### config.mk
export PLATFORM = asap7
export DESIGN_NAME = vga_sync
export DESIGN_NICKNAME = d
export VERILOG_FILES = /design/src/rtl/vga_sync.sv
export SDC_FILE = /design/constraint.sdc
export NUM_CORES = 1
export LEC_CHECK = 0
export BUFFER_PORTS_ARGS = -buffer_cell BUFx3_ASAP7_75t_R
export CORE_MARGIN = 1
export CORE_UTILIZATION = 45
export CORNER = BC
export CTS_CLUSTER_SIZE = 8
export DETAILED_ROUTE_END_ITERATION = 12
export GPL_TIMING_DRIVEN = 0
export PLACE_DENSITY = 0.74
export SLEW_MARGIN = 20
export SYNTH_ARGS = -nofsm -noshare
export SYNTH_HDL_FRONTEND = slang
export SYNTH_SLANG_ARGS = --single-unit
### constraint.sdc
# times in ps, capacitances in fF
create_clock -name clk -period 350 [get_ports clk]
set_input_delay 17.5 -clock clk [delete_from_list [all_inputs] [get_ports clk]]
set_output_delay 17.5 -clock clk [all_outputs]
set_load 3 [all_outputs]
### src/rtl/vga_sync.sv
// VGA timing generator: column/row counters with registered sync, visible-area,
// image-window and frame-start flags, all aligned to the presented count.
module vga_sync #(
    parameter int unsigned H_SYNC   = 128,
    parameter int unsigned H_BP     = 88,
    parameter int unsigned H_VIS    = 800,
    parameter int unsigned H_FP     = 40,
    parameter int unsigned V_SYNC   = 2,
    parameter int unsigned V_BP     = 33,
    parameter int unsigned V_VIS    = 600,
    parameter int unsigned V_FP     = 1,
    parameter logic        SYNC_POL = 1'b1
) (
    input  logic        clk,
    input  logic        rst,
    input  logic        ce,
    output logic [10:0] Columnas,
    output logic [9:0]  Filas,
    output logic        hsync,
    output logic        vsync,
    output logic        video_on,
    output logic        img_on,
    output logic        frame_start
);

    localparam int unsigned H_TOTAL = H_SYNC + H_BP + H_VIS + H_FP;
    localparam int unsigned V_TOTAL = V_SYNC + V_BP + V_VIS + V_FP;
    localparam int unsigned H_IMG   = (H_VIS < 512) ? H_VIS : 512;
    localparam int unsigned V_IMG   = (V_VIS < 256) ? V_VIS : 256;

    localparam logic [10:0] H_LAST   = 11'(H_TOTAL - 1);
    localparam logic [10:0] H_SYNC_E = 11'(H_SYNC);
    localparam logic [10:0] H_VIS_LO = 11'(H_SYNC + H_BP);
    localparam logic [10:0] H_VIS_HI = 11'(H_SYNC + H_BP + H_VIS);
    localparam logic [10:0] H_IMG_HI = 11'(H_SYNC + H_BP + H_IMG);
    localparam logic [9:0]  V_LAST   = 10'(V_TOTAL - 1);
    localparam logic [9:0]  V_SYNC_E = 10'(V_SYNC);
    localparam logic [9:0]  V_VIS_LO = 10'(V_SYNC + V_BP);
    localparam logic [9:0]  V_VIS_HI = 10'(V_SYNC + V_BP + V_VIS);
    localparam logic [9:0]  V_IMG_HI = 10'(V_SYNC + V_BP + V_IMG);

    logic [10:0] col_next;
    logic [9:0]  row_next;
    logic        h_vis_next;
    logic        v_vis_next;
    logic        h_img_next;
    logic        v_img_next;
    logic        wrap_next;

    always_comb begin
        col_next = Columnas;
        row_next = Filas;
        if (Columnas == H_LAST) begin
            col_next = '0;
            if (Filas == V_LAST) begin
                row_next = '0;
            end else begin
                row_next = Filas + 10'd1;
            end
        end else begin
            col_next = Columnas + 11'd1;
        end
    end

    // Flags are decoded from the next count so they land in the same register
    // stage as the count they describe.
    always_comb begin
        h_vis_next = (col_next >= H_VIS_LO) && (col_next < H_VIS_HI);
        v_vis_next = (row_next >= V_VIS_LO) && (row_next < V_VIS_HI);
        h_img_next = (col_next >= H_VIS_LO) && (col_next < H_IMG_HI);
        v_img_next = (row_next >= V_VIS_LO) && (row_next < V_IMG_HI);
        wrap_next  = (col_next == '0) && (row_next == '0);
    end

    always_ff @(posedge clk or posedge rst) begin
        if (rst) begin
            Columnas    <= '0;
            Filas       <= '0;
            hsync       <= SYNC_POL;
            vsync       <= SYNC_POL;
            video_on    <= 1'b0;
            img_on      <= 1'b0;
            frame_start <= 1'b0;
        end else begin
            frame_start <= 1'b0;
            if (ce) begin
                Columnas    <= col_next;
                Filas       <= row_next;
                hsync       <= (col_next < H_SYNC_E) ? SYNC_POL : ~SYNC_POL;
                vsync       <= (row_next < V_SYNC_E) ? SYNC_POL : ~SYNC_POL;
                video_on    <= h_vis_next && v_vis_next;
                img_on      <= h_img_next && v_img_next;
                frame_start <= wrap_next;
            end
        end
    end

endmodule

## Word level (Yosys, flattened, before mapping)

Cells that the tools add are included.

- $lt $le $gt $ge: 8
- $add $sub $neg: 2
- Equal/unequal tests: 2
- Reductions and logical operators: 9
- Multiplexer cells: 6

Operator list:

| operator | count |
|---|---|
| 11-bit by 10-bit < comparator with 1-bit output (second input constant) | 2 |
| 10-bit two-way mux | 2 |
| 11-bit by 1-bit adder with 11-bit output (second input constant) | 1 |
| 11-bit equality test (second input constant) | 1 |
| 11-bit by 8-bit >= comparator with 1-bit output (second input constant) | 1 |
| 11-bit logical NOT | 1 |
| 11-bit by 8-bit < comparator with 1-bit output (second input constant) | 1 |
| 11-bit two-way mux | 1 |
| 10-bit by 1-bit adder with 10-bit output (second input constant) | 1 |
| 10-bit equality test (second input constant) | 1 |
| 10-bit by 6-bit >= comparator with 1-bit output (second input constant) | 1 |
| 10-bit logical NOT | 1 |
| 10-bit < comparator (second input constant) | 1 |
| 10-bit by 2-bit < comparator with 1-bit output (second input constant) | 1 |
| 10-bit by 9-bit < comparator with 1-bit output (second input constant) | 1 |
| 1-bit logical AND | 7 |
| 1-bit two-way mux | 3 |

- Register bits after elaboration: 26

## Logic depth before layout (Yosys ltp)

Gate-level depths: netlist of the first run.

- Depth after elaboration: 6
- Gate-level depth with buffers: 9
- Mapped depth without buffers: 7

## Worst setup path before layout of the first run

Ideal clock, no wire load.

- Path kind: register -> register
- From: register Columnas[4]
- To: register frame_start
- Required time: 334.9 ps
- Cell stages (with the launch flop): 10
- Clock period less this slack: 288.0 ps
- Library setup time: 15.1 ps
- Buffers on the path: 2
- Arrival: 272.9 ps
- Setup slack: 62.0 ps
- Cells stage by stage: DFFASRHQNx1 OR5x1 BUFx3 OR5x1 BUFx6f OR4x1 XNOR2x1 OR3x1 NOR3x1 AND5x1

- Cells in the longest elaborated chain, start to end: 5
- Elaborated cells between the ends (all ways): 8
- Classes of those cells: add/sub (1); eq/ne (1); mux (3); reduce/logical (3)

Ends and longest elaborated chain:

| what | RTL line | source |
|---|---|---|
| from (decl) | 17 | `output logic [10:0] Columnas,` |
| from (signal assigned) | 87 | `Columnas <= col_next;` |
| 11-bit by 1-bit adder with 11-bit output / 11-bit equality test (equally long branches) | 61, 53 |  |
| 11-bit two-way mux / 10-bit two-way mux (equally long branches) | 53 | `if (Columnas == H_LAST) begin` |
| 11-bit logical NOT / 10-bit logical NOT (equally long branches) | 72 | `wrap_next = (col_next == '0) && (row_next == '0);` |
| 1-bit logical AND * | 72 |  |
| 1-bit two-way mux * | 86 | `if (ce) begin` |
| to (signal assigned) | 93 | `frame_start <= wrap_next;` |
| to (decl) | 23 | `output logic frame_start` |

Mark *: on every way between the ends. The rest lies on a longest branch, timed or not.
A chain may end at the register's enable or synchronous reset.

## Worst setup path in the final report of the first run

- From: register Columnas[0]
- To: register frame_start

The elaborated chain is that of the path after synthesis.

==> flow_metrics.env, run 1 <==
export IMPL_hold_buffers=0
export IMPL_clk_latency_ps=38
export IMPL_fin_crit_sh_pct=88.0
export IMPL_routed_via_count=2109
export IMPL_path_delay_family="simple AND/OR/NAND/NOR gates"
export IMPL_synth_top_cell_area_share_pct=36.2
export IMPL_drtIter0Drc=34
export IMPL_drc=0
export IMPL_drv_cap=0
export IMPL_slew_headroom_pct=49.2
export IMPL_r2r_cells=9
export IMPL_core_area_um2=58.4
export IMPL_wl_um=528
export IMPL_antenna_left=0
export IMPL_cp_slowest_cell="DFFASRHQNx1"
export IMPL_max_freq_ghz=3.25
export IMPL_setup_worst_path_start_class="flop"
export IMPL_finalHoldViolCount=0
export IMPL_synth_cell_type_count=34
export IMPL_grt_setup_unrepaired="no"
export IMPL_finalSetupViolations=0
export IMPL_grt_pass1_vias=1894
export IMPL_seq_area_frac_synth_pct=36.2
export IMPL_crit_type="flop to flop"
export IMPL_yosysTopAreaCell="DFFASRHQNx1"
export IMPL_path_depth=9
export IMPL_synth_commonest_cells="28 x INVx1, 26 x DFFASRHQNx1, 15 x OR3x1"
export IMPL_grt_usage_pct=6.83
export IMPL_htree_levels=1
export IMPL_synth_avg_cell_area_um2=0.131
export IMPL_viasPerCell=6.59
export IMPL_num_rows=28
export IMPL_crit_required_ps=375
export IMPL_dp_hpwl_um=412
export IMPL_yosysMostFrequentCell="INVx1"
export IMPL_leakagePower_nw=18.3
export IMPL_r2r_start="Columnas[0]"
export IMPL_cts_buffers=3
export IMPL_initial_utilization_pct=46.6
export IMPL_crit_arrival_ps=333
export IMPL_hold_path_class="primary input to flop"
export IMPL_io_pins=29
export IMPL_endpoint_kind="flop"
export IMPL_die_y_um=9.78
export IMPL_syn_inst=207
export IMPL_synthFlopType="DFFASRHQNx1"
export IMPL_outcome="complete, no violations"
export IMPL_r2r_slack_ps=42
export IMPL_post_cts_setup_buffer_count=0
export IMPL_crit_end="frame_start"
export IMPL_die_w_um=9.78
export IMPL_path_buf_inv=2
export IMPL_wl_per_cell_um=1.65
export IMPL_first_pass_iters=3
export IMPL_cts_sinks=26
export IMPL_slew_violations=0
export IMPL_cts_resized=0
export IMPL_synth_area_top_cells="DFFASRHQNx1 36%, XNOR2x2 7.1%, OR3x1 4.8%"
export IMPL_worstPathCellList="OR5x1, BUFx3, OR5x1, BUFx6f, OR4x1, XNOR2x1, OR3x1, NOR3x1, AND5x1"
export IMPL_tritoncts="done"
export IMPL_grt_max_degree=27
export IMPL_drive_gt1_share_pct=33.0
export IMPL_clock_skew_ps=4.17
export IMPL_startpoint="Columnas[0]"
export IMPL_power_w=0.000448
export IMPL_worst_pin_slew_ps=163
export IMPL_crit_top_cell="OR5x1"
export IMPL_cp_max_fo=9
export IMPL_syn_to_final_growth_pct=20.1
export IMPL_die_area_um2=95.6
export IMPL_antenna_cells=0
export IMPL_grt_pass1_wl_um=872
export IMPL_yosys_warnings=1
export IMPL_syn_cell_area_um2=27.2
export IMPL_cts_clk_slew_worst_paths_ps=35
export IMPL_p_per_area_nw_per_um2=13700
export IMPL_cpPeakStageDelay_ps=61
export IMPL_peakVddDrop_mv=2.64
export IMPL_clk_path_buf_depth=2
export IMPL_worstReg2RegEnd="frame_start"
export IMPL_portBuffers=28
export IMPL_ys_seq_elements=26
export IMPL_min_period_ps=308
export IMPL_root_buffer="BUFx2"
export IMPL_nNetsFinal=268
export IMPL_fin_setup_tns_ps=0
export IMPL_synthArstFlopShare_pct=100
export IMPL_grt_ovfl_total=0
export IMPL_place_congestion=0.533
==> worst register-to-register path: cells and delay by family, from the launching register on <==
family	cells	stage delay, ps
buf+inv	2	36
xor+xnor	1	25
simple gates	6	174
flops	1	61
==> cell families after synthesis <==
| group | count (synthesis) | synth area share, % |
|---|---|---|
| AO/OA/AOI/OAI | 42 | 17.4 |
| XOR/XNOR | 13 | 7.72 |
| buffers and inverters | 42 | 8.79 |
| flip-flops | 26 | 36.2 |
| other | 1 | 0.161 |
| AND/OR/NAND/NOR | 83 | 29.7 |
==> per-layer routing <==
metal	GRT usage [%]	vias to the layer above	share of wire [%]	wire length, µm
M4	1.47	16	8.5	45
M1	-	804	-	-
M3	13.6	127	47	250
M7	0	-	0	0
M5	1.83	0	2.5	13
M2	16.3	1162	41	218
M6	0	0	0	0
==> stage by stage <==
| step | cell area, µm² | instances | util, % | setup slack [ps] | hold WS (ps) |
|---|---|---|---|---|---|
| global route | 32.7 | 320 | 56.0 | 36.2 | 0.887 |
| floorplan | 28.3 | 232 | - | 62.0 | 28.2 |
| global placement | 32.4 | 316 | 55.5 | 48.0 | 46.7 |
| finish | 32.7 | 320 | 56.0 | 42.0 | 2.77 |
| detailed placement | 32.4 | 316 | 55.5 | 48.4 | 47.1 |
| CTS | 32.7 | 320 | 56.0 | 43.0 | 2.21 |
==> state kept, by name (all words and copies together), names as in the netlist <==
name / flops
Columnas: 11
hsync: 1
frame_start: 1
video_on: 1
vsync: 1
Filas: 10
img_on: 1
==> area by class of cell <==
| type | count | area [µm²] |
|---|---|---|
| buffer | 13 | 1.11 |
| clock buffer | 3 | 0.219 |
| clock inverter | 1 | 0.0729 |
| fill | 327 | 25.7 |
| inverter | 29 | 1.28 |
| multi-input combinational | 138 | 14.9 |
| sequential | 26 | 9.86 |
| tap | 56 | 1.63 |
| tie | 26 | 1.14 |
| timing repair buffer | 28 | 2.45 |
==> cells in the final DEF (no fill, tap or decap), types with 3 or more instances in the layout <==
cell type    synthesis  final
OR3x1               15     15
INVx1               28     28
XNOR2x2             12     12
OA21x2               8      8
DFFASRHQNx1         26     26
AND2x2               7      7
BUFx2                8     11
AND3x1               6      6
AND4x1               7      7
OR2x2                7      7
NAND2x1              7      7
OR4x1                6      6
AO21x1              11     11
TIEHIx1              1     26
BUFx3                3     31
OAI21x1              7      7
AOI21x1              5      5
OR5x1                8      8
NOR2x1              12     12
NOR3x1               3      3
AO32x1               4      4
==> how the worst min path moves through the flow <==
| stage | start | endpoint | slack (ps) | depth (start not counted) |
|---|---|---|---|---|
| 5_1_grt | ce | Columnas[5] | 0.9 | 3 |
| 3_3_place_gp | img_on | img_on | 47 | 2 |
| 6_report | ce | Columnas[5] | 3 | 3 |
| 2_1_floorplan | ce | Columnas[5] | 28 | 2 |
| 3_5_place_dp | ce | Columnas[5] | 47 | 3 |
| 4_1_cts | ce | Columnas[5] | 2 | 3 |
==> where the power goes <==
part / leakage [nW] / internal (W) / switching [W] / total (W)
registers: 3.00 / 0.000131 / 0.0000404 / 0.000172
logic: 15.1 / 0.000112 / 0.000114 / 0.000226
clock network: 0.179 / 0.0000135 / 0.0000359 / 0.0000495
total: 18.3 / 0.000257 / 0.000190 / 0.000448
(Power assumes the default switching activity.)
==> run 2, diff against run 1 <==
Settings changed: ABC_CLOCK_PERIOD_IN_PS set to 350, GPL_TIMING_DRIVEN 0 to unset.
==> flow_metrics.env, run 2 (same netlist as run 1, synthesis figures left out) <==
export IMPL_m4_length_um=57
export IMPL_clkPwrFrac_pct=13.2
export IMPL_final_core_util_pct=54.4
export IMPL_hold_buffers=0
export IMPL_pwr_share_comb_pct=47.4
export IMPL_hold_path_startpoint="ce"
export IMPL_antenna_cells=0
export IMPL_core_area_um2=58.4
export IMPL_place_congestion=0.560
export IMPL_routed_top_layer="M5"
export IMPL_pwr_share_seq_pct=39.5
export IMPL_root_buffer="BUFx2"
export IMPL_antenna_left=0
export IMPL_slew_violations=0
export IMPL_endpoint_kind="flop"
export IMPL_clock_skew_ps=4.30
export IMPL_r2r_cells=7
export IMPL_cp_max_fo=9
export IMPL_dr_wl_m3_um=266
export IMPL_grt_ovfl_total=0
export IMPL_r2r_start="Columnas[4]"
export IMPL_grt_max_degree=27
export IMPL_htree_levels=1
export IMPL_cts_clk_slew_worst_paths_ps=34
export IMPL_grt_pass1_vias=1854
export IMPL_m2Wirelength_um=204
export IMPL_drc=0
export IMPL_drtIter0Drc=67
export IMPL_seq_area_um2=9.86
export IMPL_drive_gt1_share_pct=29.8
export IMPL_top_regs="Columnas: 11 flops, Filas: 10 flops"
export IMPL_grt_usage_pct=7.03
export IMPL_routed_via_count=2100
export IMPL_post_cts_setup_buffer_count=0
export IMPL_fin_setup_tns_ps=0
export IMPL_io_pins=29
export IMPL_die_w_um=9.78
export IMPL_largest_register_ffs=11
export IMPL_dp_hpwl_um=426
export IMPL_drv_cap=0
export IMPL_portBuffers=28
export IMPL_min_period_ps=318
export IMPL_fillers=338
export IMPL_die_area_um2=95.6
export IMPL_regMostFlops="Columnas"
export IMPL_max_freq_ghz=3.15
export IMPL_finalHoldViolCount=0
export IMPL_worst_pin_slew_ps=167
export IMPL_clk_latency_ps=38
export IMPL_cts_resized=0
export IMPL_grt_pass1_wl_um=890
export IMPL_tritoncts="done"
export IMPL_viasPerCell=6.82
export IMPL_syn_to_final_growth_pct=16.7
export IMPL_internal_power_w=0.000263
export IMPL_crit_required_ps=374
export IMPL_cts_sinks=26
export IMPL_grt_setup_unrepaired="no"
export IMPL_wl_per_cell_um=1.77
export IMPL_nNetsFinal=256
export IMPL_p_per_area_nw_per_um2=14200
export IMPL_first_pass_iters=3
export IMPL_r2r_slack_ps=32
export IMPL_leakagePower_nw=17.3
export IMPL_hold_path_class="primary input to flop"
export IMPL_dpl_instance_area_um2=31.4
export IMPL_wl_um=545
export IMPL_setup_worst_path_start_class="flop"
export IMPL_outcome="complete, no violations"
export IMPL_clk_path_buf_depth=2
export IMPL_fin_crit_sh_pct=90.8
export IMPL_min_path_cells=2
export IMPL_crit_arrival_ps=342
export IMPL_peakVddDrop_mv=2.60
export IMPL_mostFrequentLayoutCells="29 x BUFx3, 28 x INVx1, 26 x DFFASRHQNx1, 26 x TIEHIx1, 15 x OR3x1"
export IMPL_holdWs_ps=3.94
export IMPL_fin_area_um2=31.8
export IMPL_slew_headroom_pct=47.8
export IMPL_num_rows=28
export IMPL_crit_type="flop to flop"
export IMPL_cts_buffers=3
export IMPL_multi_input_area_um2=14.9
export IMPL_finalSetupViolations=0
export IMPL_power_switching_w=0.000189
export IMPL_p_sw_share_pct=41.8
export IMPL_die_y_um=9.78
export IMPL_mostFrequentLayoutCell="BUFx3"
export IMPL_initial_utilization_pct=46.6
export IMPL_startpoint="Columnas[4]"
## run 2: layout make-up
type / instances / area share, %
tap: 56 / 5.14
sequential: 26 / 31.0
multi-input combinational: 138 / 47.0
clock buffer: 4 / 1.24
tie: 26 / 3.58
timing repair buffer: 29 / 7.99
inverter: 29 / 4.04
## run 2: final timing paths
check | endpoint
hold reg to reg | img_on
hold / removal | Columnas[0]
max in group asynchronous | hsync
min in group asynchronous | Filas[8]
setup reg to reg | frame_start
setup / recovery | frame_start
## run 2: layer usage
| metal | up-vias | global-route usage [%] |
|---|---|---|
| M1 | 780 | - |
| M2 | 1147 | 16.9 |
| M6 | 0 | 0 |
| M5 | 0 | 2.27 |
| M3 | 156 | 13.6 |
| M7 | - | 0 |
| M4 | 17 | 1.55 |
## run 2: worst max-delay path: stages, from the launching register on
cell and delay (ps):
DFFASRHQNx1 63, OR5x1 52, OR5x1 57, OR4x1 35, XNOR2x1 24, OR3x1 28, NOR3x1 12, AND5x1 31
## run 2: per-stage QoR
step	total power (W)	instances	worst slack, ps
2_1_floorplan	0.000342	232	62.0
3_3_place_gp	0.000393	304	47.3
3_5_place_dp	0.000395	304	42.5
4_1_cts	0.000452	308	35.6
5_1_grt	0.000467	308	29.6
6_report	0.000452	308	32.2
## run 2: power groups by stage
| stage | Sequential [W] | Combinational (W) | Clock (W) |
|---|---|---|---|
| final | 0.000178 | 0.000214 | 0.0000595 |
| after detailed placement | 0.000181 | 0.000214 | 0 |
| after floorplan | 0.000168 | 0.000174 | 0 |
| after CTS | 0.000178 | 0.000215 | 0.0000598 |
| after global routing | 0.000181 | 0.000223 | 0.0000624 |
| after global placement | 0.000180 | 0.000214 | 0 |
==> run 3, diff against run 2 <==
Settings changed: ABC_AREA set to 1, PLACE_DENSITY 0.74 to 0.72.
==> flow_metrics.env, run 3 <==
export IMPL_grt_setup_unrepaired="no"
export IMPL_initial_utilization_pct=45.8
export IMPL_hold_path_class="primary input to flop"
export IMPL_cp_max_fo=10
export IMPL_peakVddDrop_mv=2.47
export IMPL_worstReg2RegEnd="video_on"
export IMPL_place_congestion=0.572
export IMPL_place_inst=421
export IMPL_largest_register_ffs=11
export IMPL_fin_setup_tns_ps=0
export IMPL_antenna_left=0
export IMPL_mostFrequentLayoutCells="62 x NOR2x1, 53 x NAND2x1, 41 x INVx1, 29 x BUFx3"
export IMPL_regMostFlops="Columnas"
export IMPL_holdWs_ps=7.21
export IMPL_portBuffers=28
export IMPL_routed_via_count=2478
export IMPL_num_rows=33
export IMPL_cts_buffers=3
export IMPL_drive_gt1_share_pct=22.2
export IMPL_max_freq_ghz=3.79
export IMPL_finalSetupViolations=0
export IMPL_path_depth=12
export IMPL_grt_pass1_vias=2444
export IMPL_path_delay_family="simple AND/OR/NAND/NOR gates"
export IMPL_root_buffer="BUFx2"
export IMPL_synth_cell_type_count=27
export IMPL_path_buf_inv=1
export IMPL_routed_top_layer="M5"
export IMPL_r2r_slack_ps=86
export IMPL_nNetsFinal=365
export IMPL_outcome="complete, no violations"
export IMPL_setup_worst_path_start_class="flop"
export IMPL_syn_inst=314
export IMPL_cp_slowest_cell="DFFASRHQNx1"
export IMPL_synthArstFlopShare_pct=100
export IMPL_syn_to_final_growth_pct=13.3
export IMPL_m4_length_um=37
export IMPL_yosys_warnings=1
export IMPL_synth_avg_cell_area_um2=0.117
export IMPL_yosysMostFrequentCell="NOR2x1"
export IMPL_fillers=456
export IMPL_fin_crit_sh_pct=75.4
export IMPL_die_area_um2=121
export IMPL_cts_sinks=26
export IMPL_io_pins=29
export IMPL_drv_cap=0
export IMPL_slew_violations=0
export IMPL_fin_cells=426
export IMPL_worst_pin_slew_ps=147
export IMPL_drtIter0Drc=70
export IMPL_antenna_cells=0
export IMPL_synth_top_cell_area_share_pct=26.9
export IMPL_top_regs="Columnas: 11 flops, Filas: 10 flops"
export IMPL_synth_area_top_cells="DFFASRHQNx1 27%, NOR2x1 15%, NAND2x1 13%"
export IMPL_drc=0
export IMPL_dr_wl_m3_um=326
export IMPL_wl_um=635
export IMPL_first_pass_iters=4
export IMPL_syn_cell_area_um2=36.6
export IMPL_synthFlopType="DFFASRHQNx1"
export IMPL_clk_latency_ps=38
export IMPL_grt_usage_pct=6.64
export IMPL_crit_arrival_ps=288
export IMPL_die_w_um=11.0
export IMPL_cts_resized=0
export IMPL_r2r_cells=12
export IMPL_synth_commonest_cells="62 x NOR2x1, 53 x NAND2x1, 41 x INVx1"
export IMPL_wl_per_cell_um=1.49
export IMPL_yosysTopAreaCell="DFFASRHQNx1"
export IMPL_cts_clk_slew_worst_paths_ps=32
export IMPL_crit_type="flop to flop"
export IMPL_die_y_um=11.0
export IMPL_leakagePower_nw=21.7
export IMPL_min_period_ps=264
export IMPL_tritoncts="done"
export IMPL_r2r_start="Columnas[1]"
export IMPL_mostFrequentLayoutCell="NOR2x1"
export IMPL_clock_skew_ps=3.42
export IMPL_seq_area_frac_synth_pct=26.9
export IMPL_endpoint_kind="flop"
export IMPL_dp_hpwl_um=515
export IMPL_ys_seq_elements=26
export IMPL_grt_pass1_wl_um=1070
export IMPL_crit_required_ps=374
export IMPL_clk_path_buf_depth=2
export IMPL_finalHoldViolCount=0
export IMPL_crit_top_cell="NAND2x1"
export IMPL_core_area_um2=79.9
export IMPL_worstPathCellList="NOR2x2, NAND2x2, NOR2x2, NAND2x2, INVx3, AOI21x1, NAND2x1, NAND2x1, NAND2x1, NOR2x1, NAND2x1, OAI21x1"
export IMPL_startpoint="Columnas[1]"
export IMPL_htree_levels=1
export IMPL_viasPerCell=5.82
export IMPL_grt_max_degree=25
export IMPL_cpPeakStageDelay_ps=61
export IMPL_m2Wirelength_um=258
export IMPL_p_per_area_nw_per_um2=14500
export IMPL_grt_ovfl_total=0
export IMPL_slew_headroom_pct=54.2
export IMPL_crit_end="video_on"
-- run 3: changes by cell type after synthesis, moves of 7 or more --
cell     previous run  this run
AOI21x1             5        13
OAI21x1             7        24
NOR2x1             12        62
INVx1              28        41
OR3x1              15         0
NAND2x1             7        53
INVx2               1        11
XNOR2x2            12         1
XOR2x2              0        11
OR5x1               8         0
NOR2x2              0         7
NAND3x1             1         8
-- run 3: metal layers --
layer,vias up,global-route usage (%)
M1,1018,-
M2,1361,14.8
M3,80,14.5
M4,19,1.35
M5,0,1.30
M6,0,0
M7,-,0
-- run 3: timing repair --
action,CTS,global route
setup buffers,0,0
hold buffers,1,1
hold endpoints to repair,9,1
-- run 3: worst min path at each step --
stage / cells after the start / slack, ps / start / endpoint
3_5_place_dp: 2 / 34 / rst / Columnas[1]
6_report: 2 / 7 / ce / vsync
2_1_floorplan: 1 / 41 / rst / Columnas[0]
4_1_cts: 3 / 0.9 / rst / Columnas[1]
5_1_grt: 2 / 7 / ce / vsync
3_3_place_gp: 2 / 33 / rst / Columnas[0]
-- run 3: final cells by class --
class                      count  area, µm²  share of cell area, %
clock buffer                   3      0.219                  0.528
inverter                      53       2.51                   6.05
multi-input combinational    221       23.1                   55.8
sequential                    26       9.86                   23.8
tap                           66       1.92                   4.64
tie                           26       1.14                   2.74
timing repair buffer          31       2.68                   6.47
-- run 3: cells by family after synthesis --
kind of cell / synth area share [%]
and+or+nand+nor: 40.0
buffers and inverters: 9.72
AOI/OAI and AO/OA: 17.5
DFF: 26.9
xor gates and xnor gates: 5.74
other: 0.120
-- run 3: report_power, final --
group / leakage [nW] / internal [W] / switching, W / total [W]
clock network: 0.130 / 0.0000118 / 0.0000339 / 0.0000457
registers: 2.86 / 0.000136 / 0.0000531 / 0.000189
logic: 18.7 / 0.000151 / 0.000217 / 0.000368
total: 21.7 / 0.000299 / 0.000304 / 0.000603
-- run 3: through the flow --
| stage | total power, W | util (%) | setup WS, ps | cell area, µm² |
|---|---|---|---|---|
| 2_1_floorplan | 0.000496 | - | 111 | 37.7 |
| 3_3_place_gp | 0.000560 | 51.4 | 94.9 | 41.1 |
| 3_5_place_dp | 0.000562 | 51.4 | 93.5 | 41.1 |
| 4_1_cts | 0.000608 | 51.8 | 87.2 | 41.4 |
| 5_1_grt | 0.000628 | 51.9 | 74.8 | 41.5 |
| 6_report | 0.000603 | 51.9 | 86.3 | 41.5 |
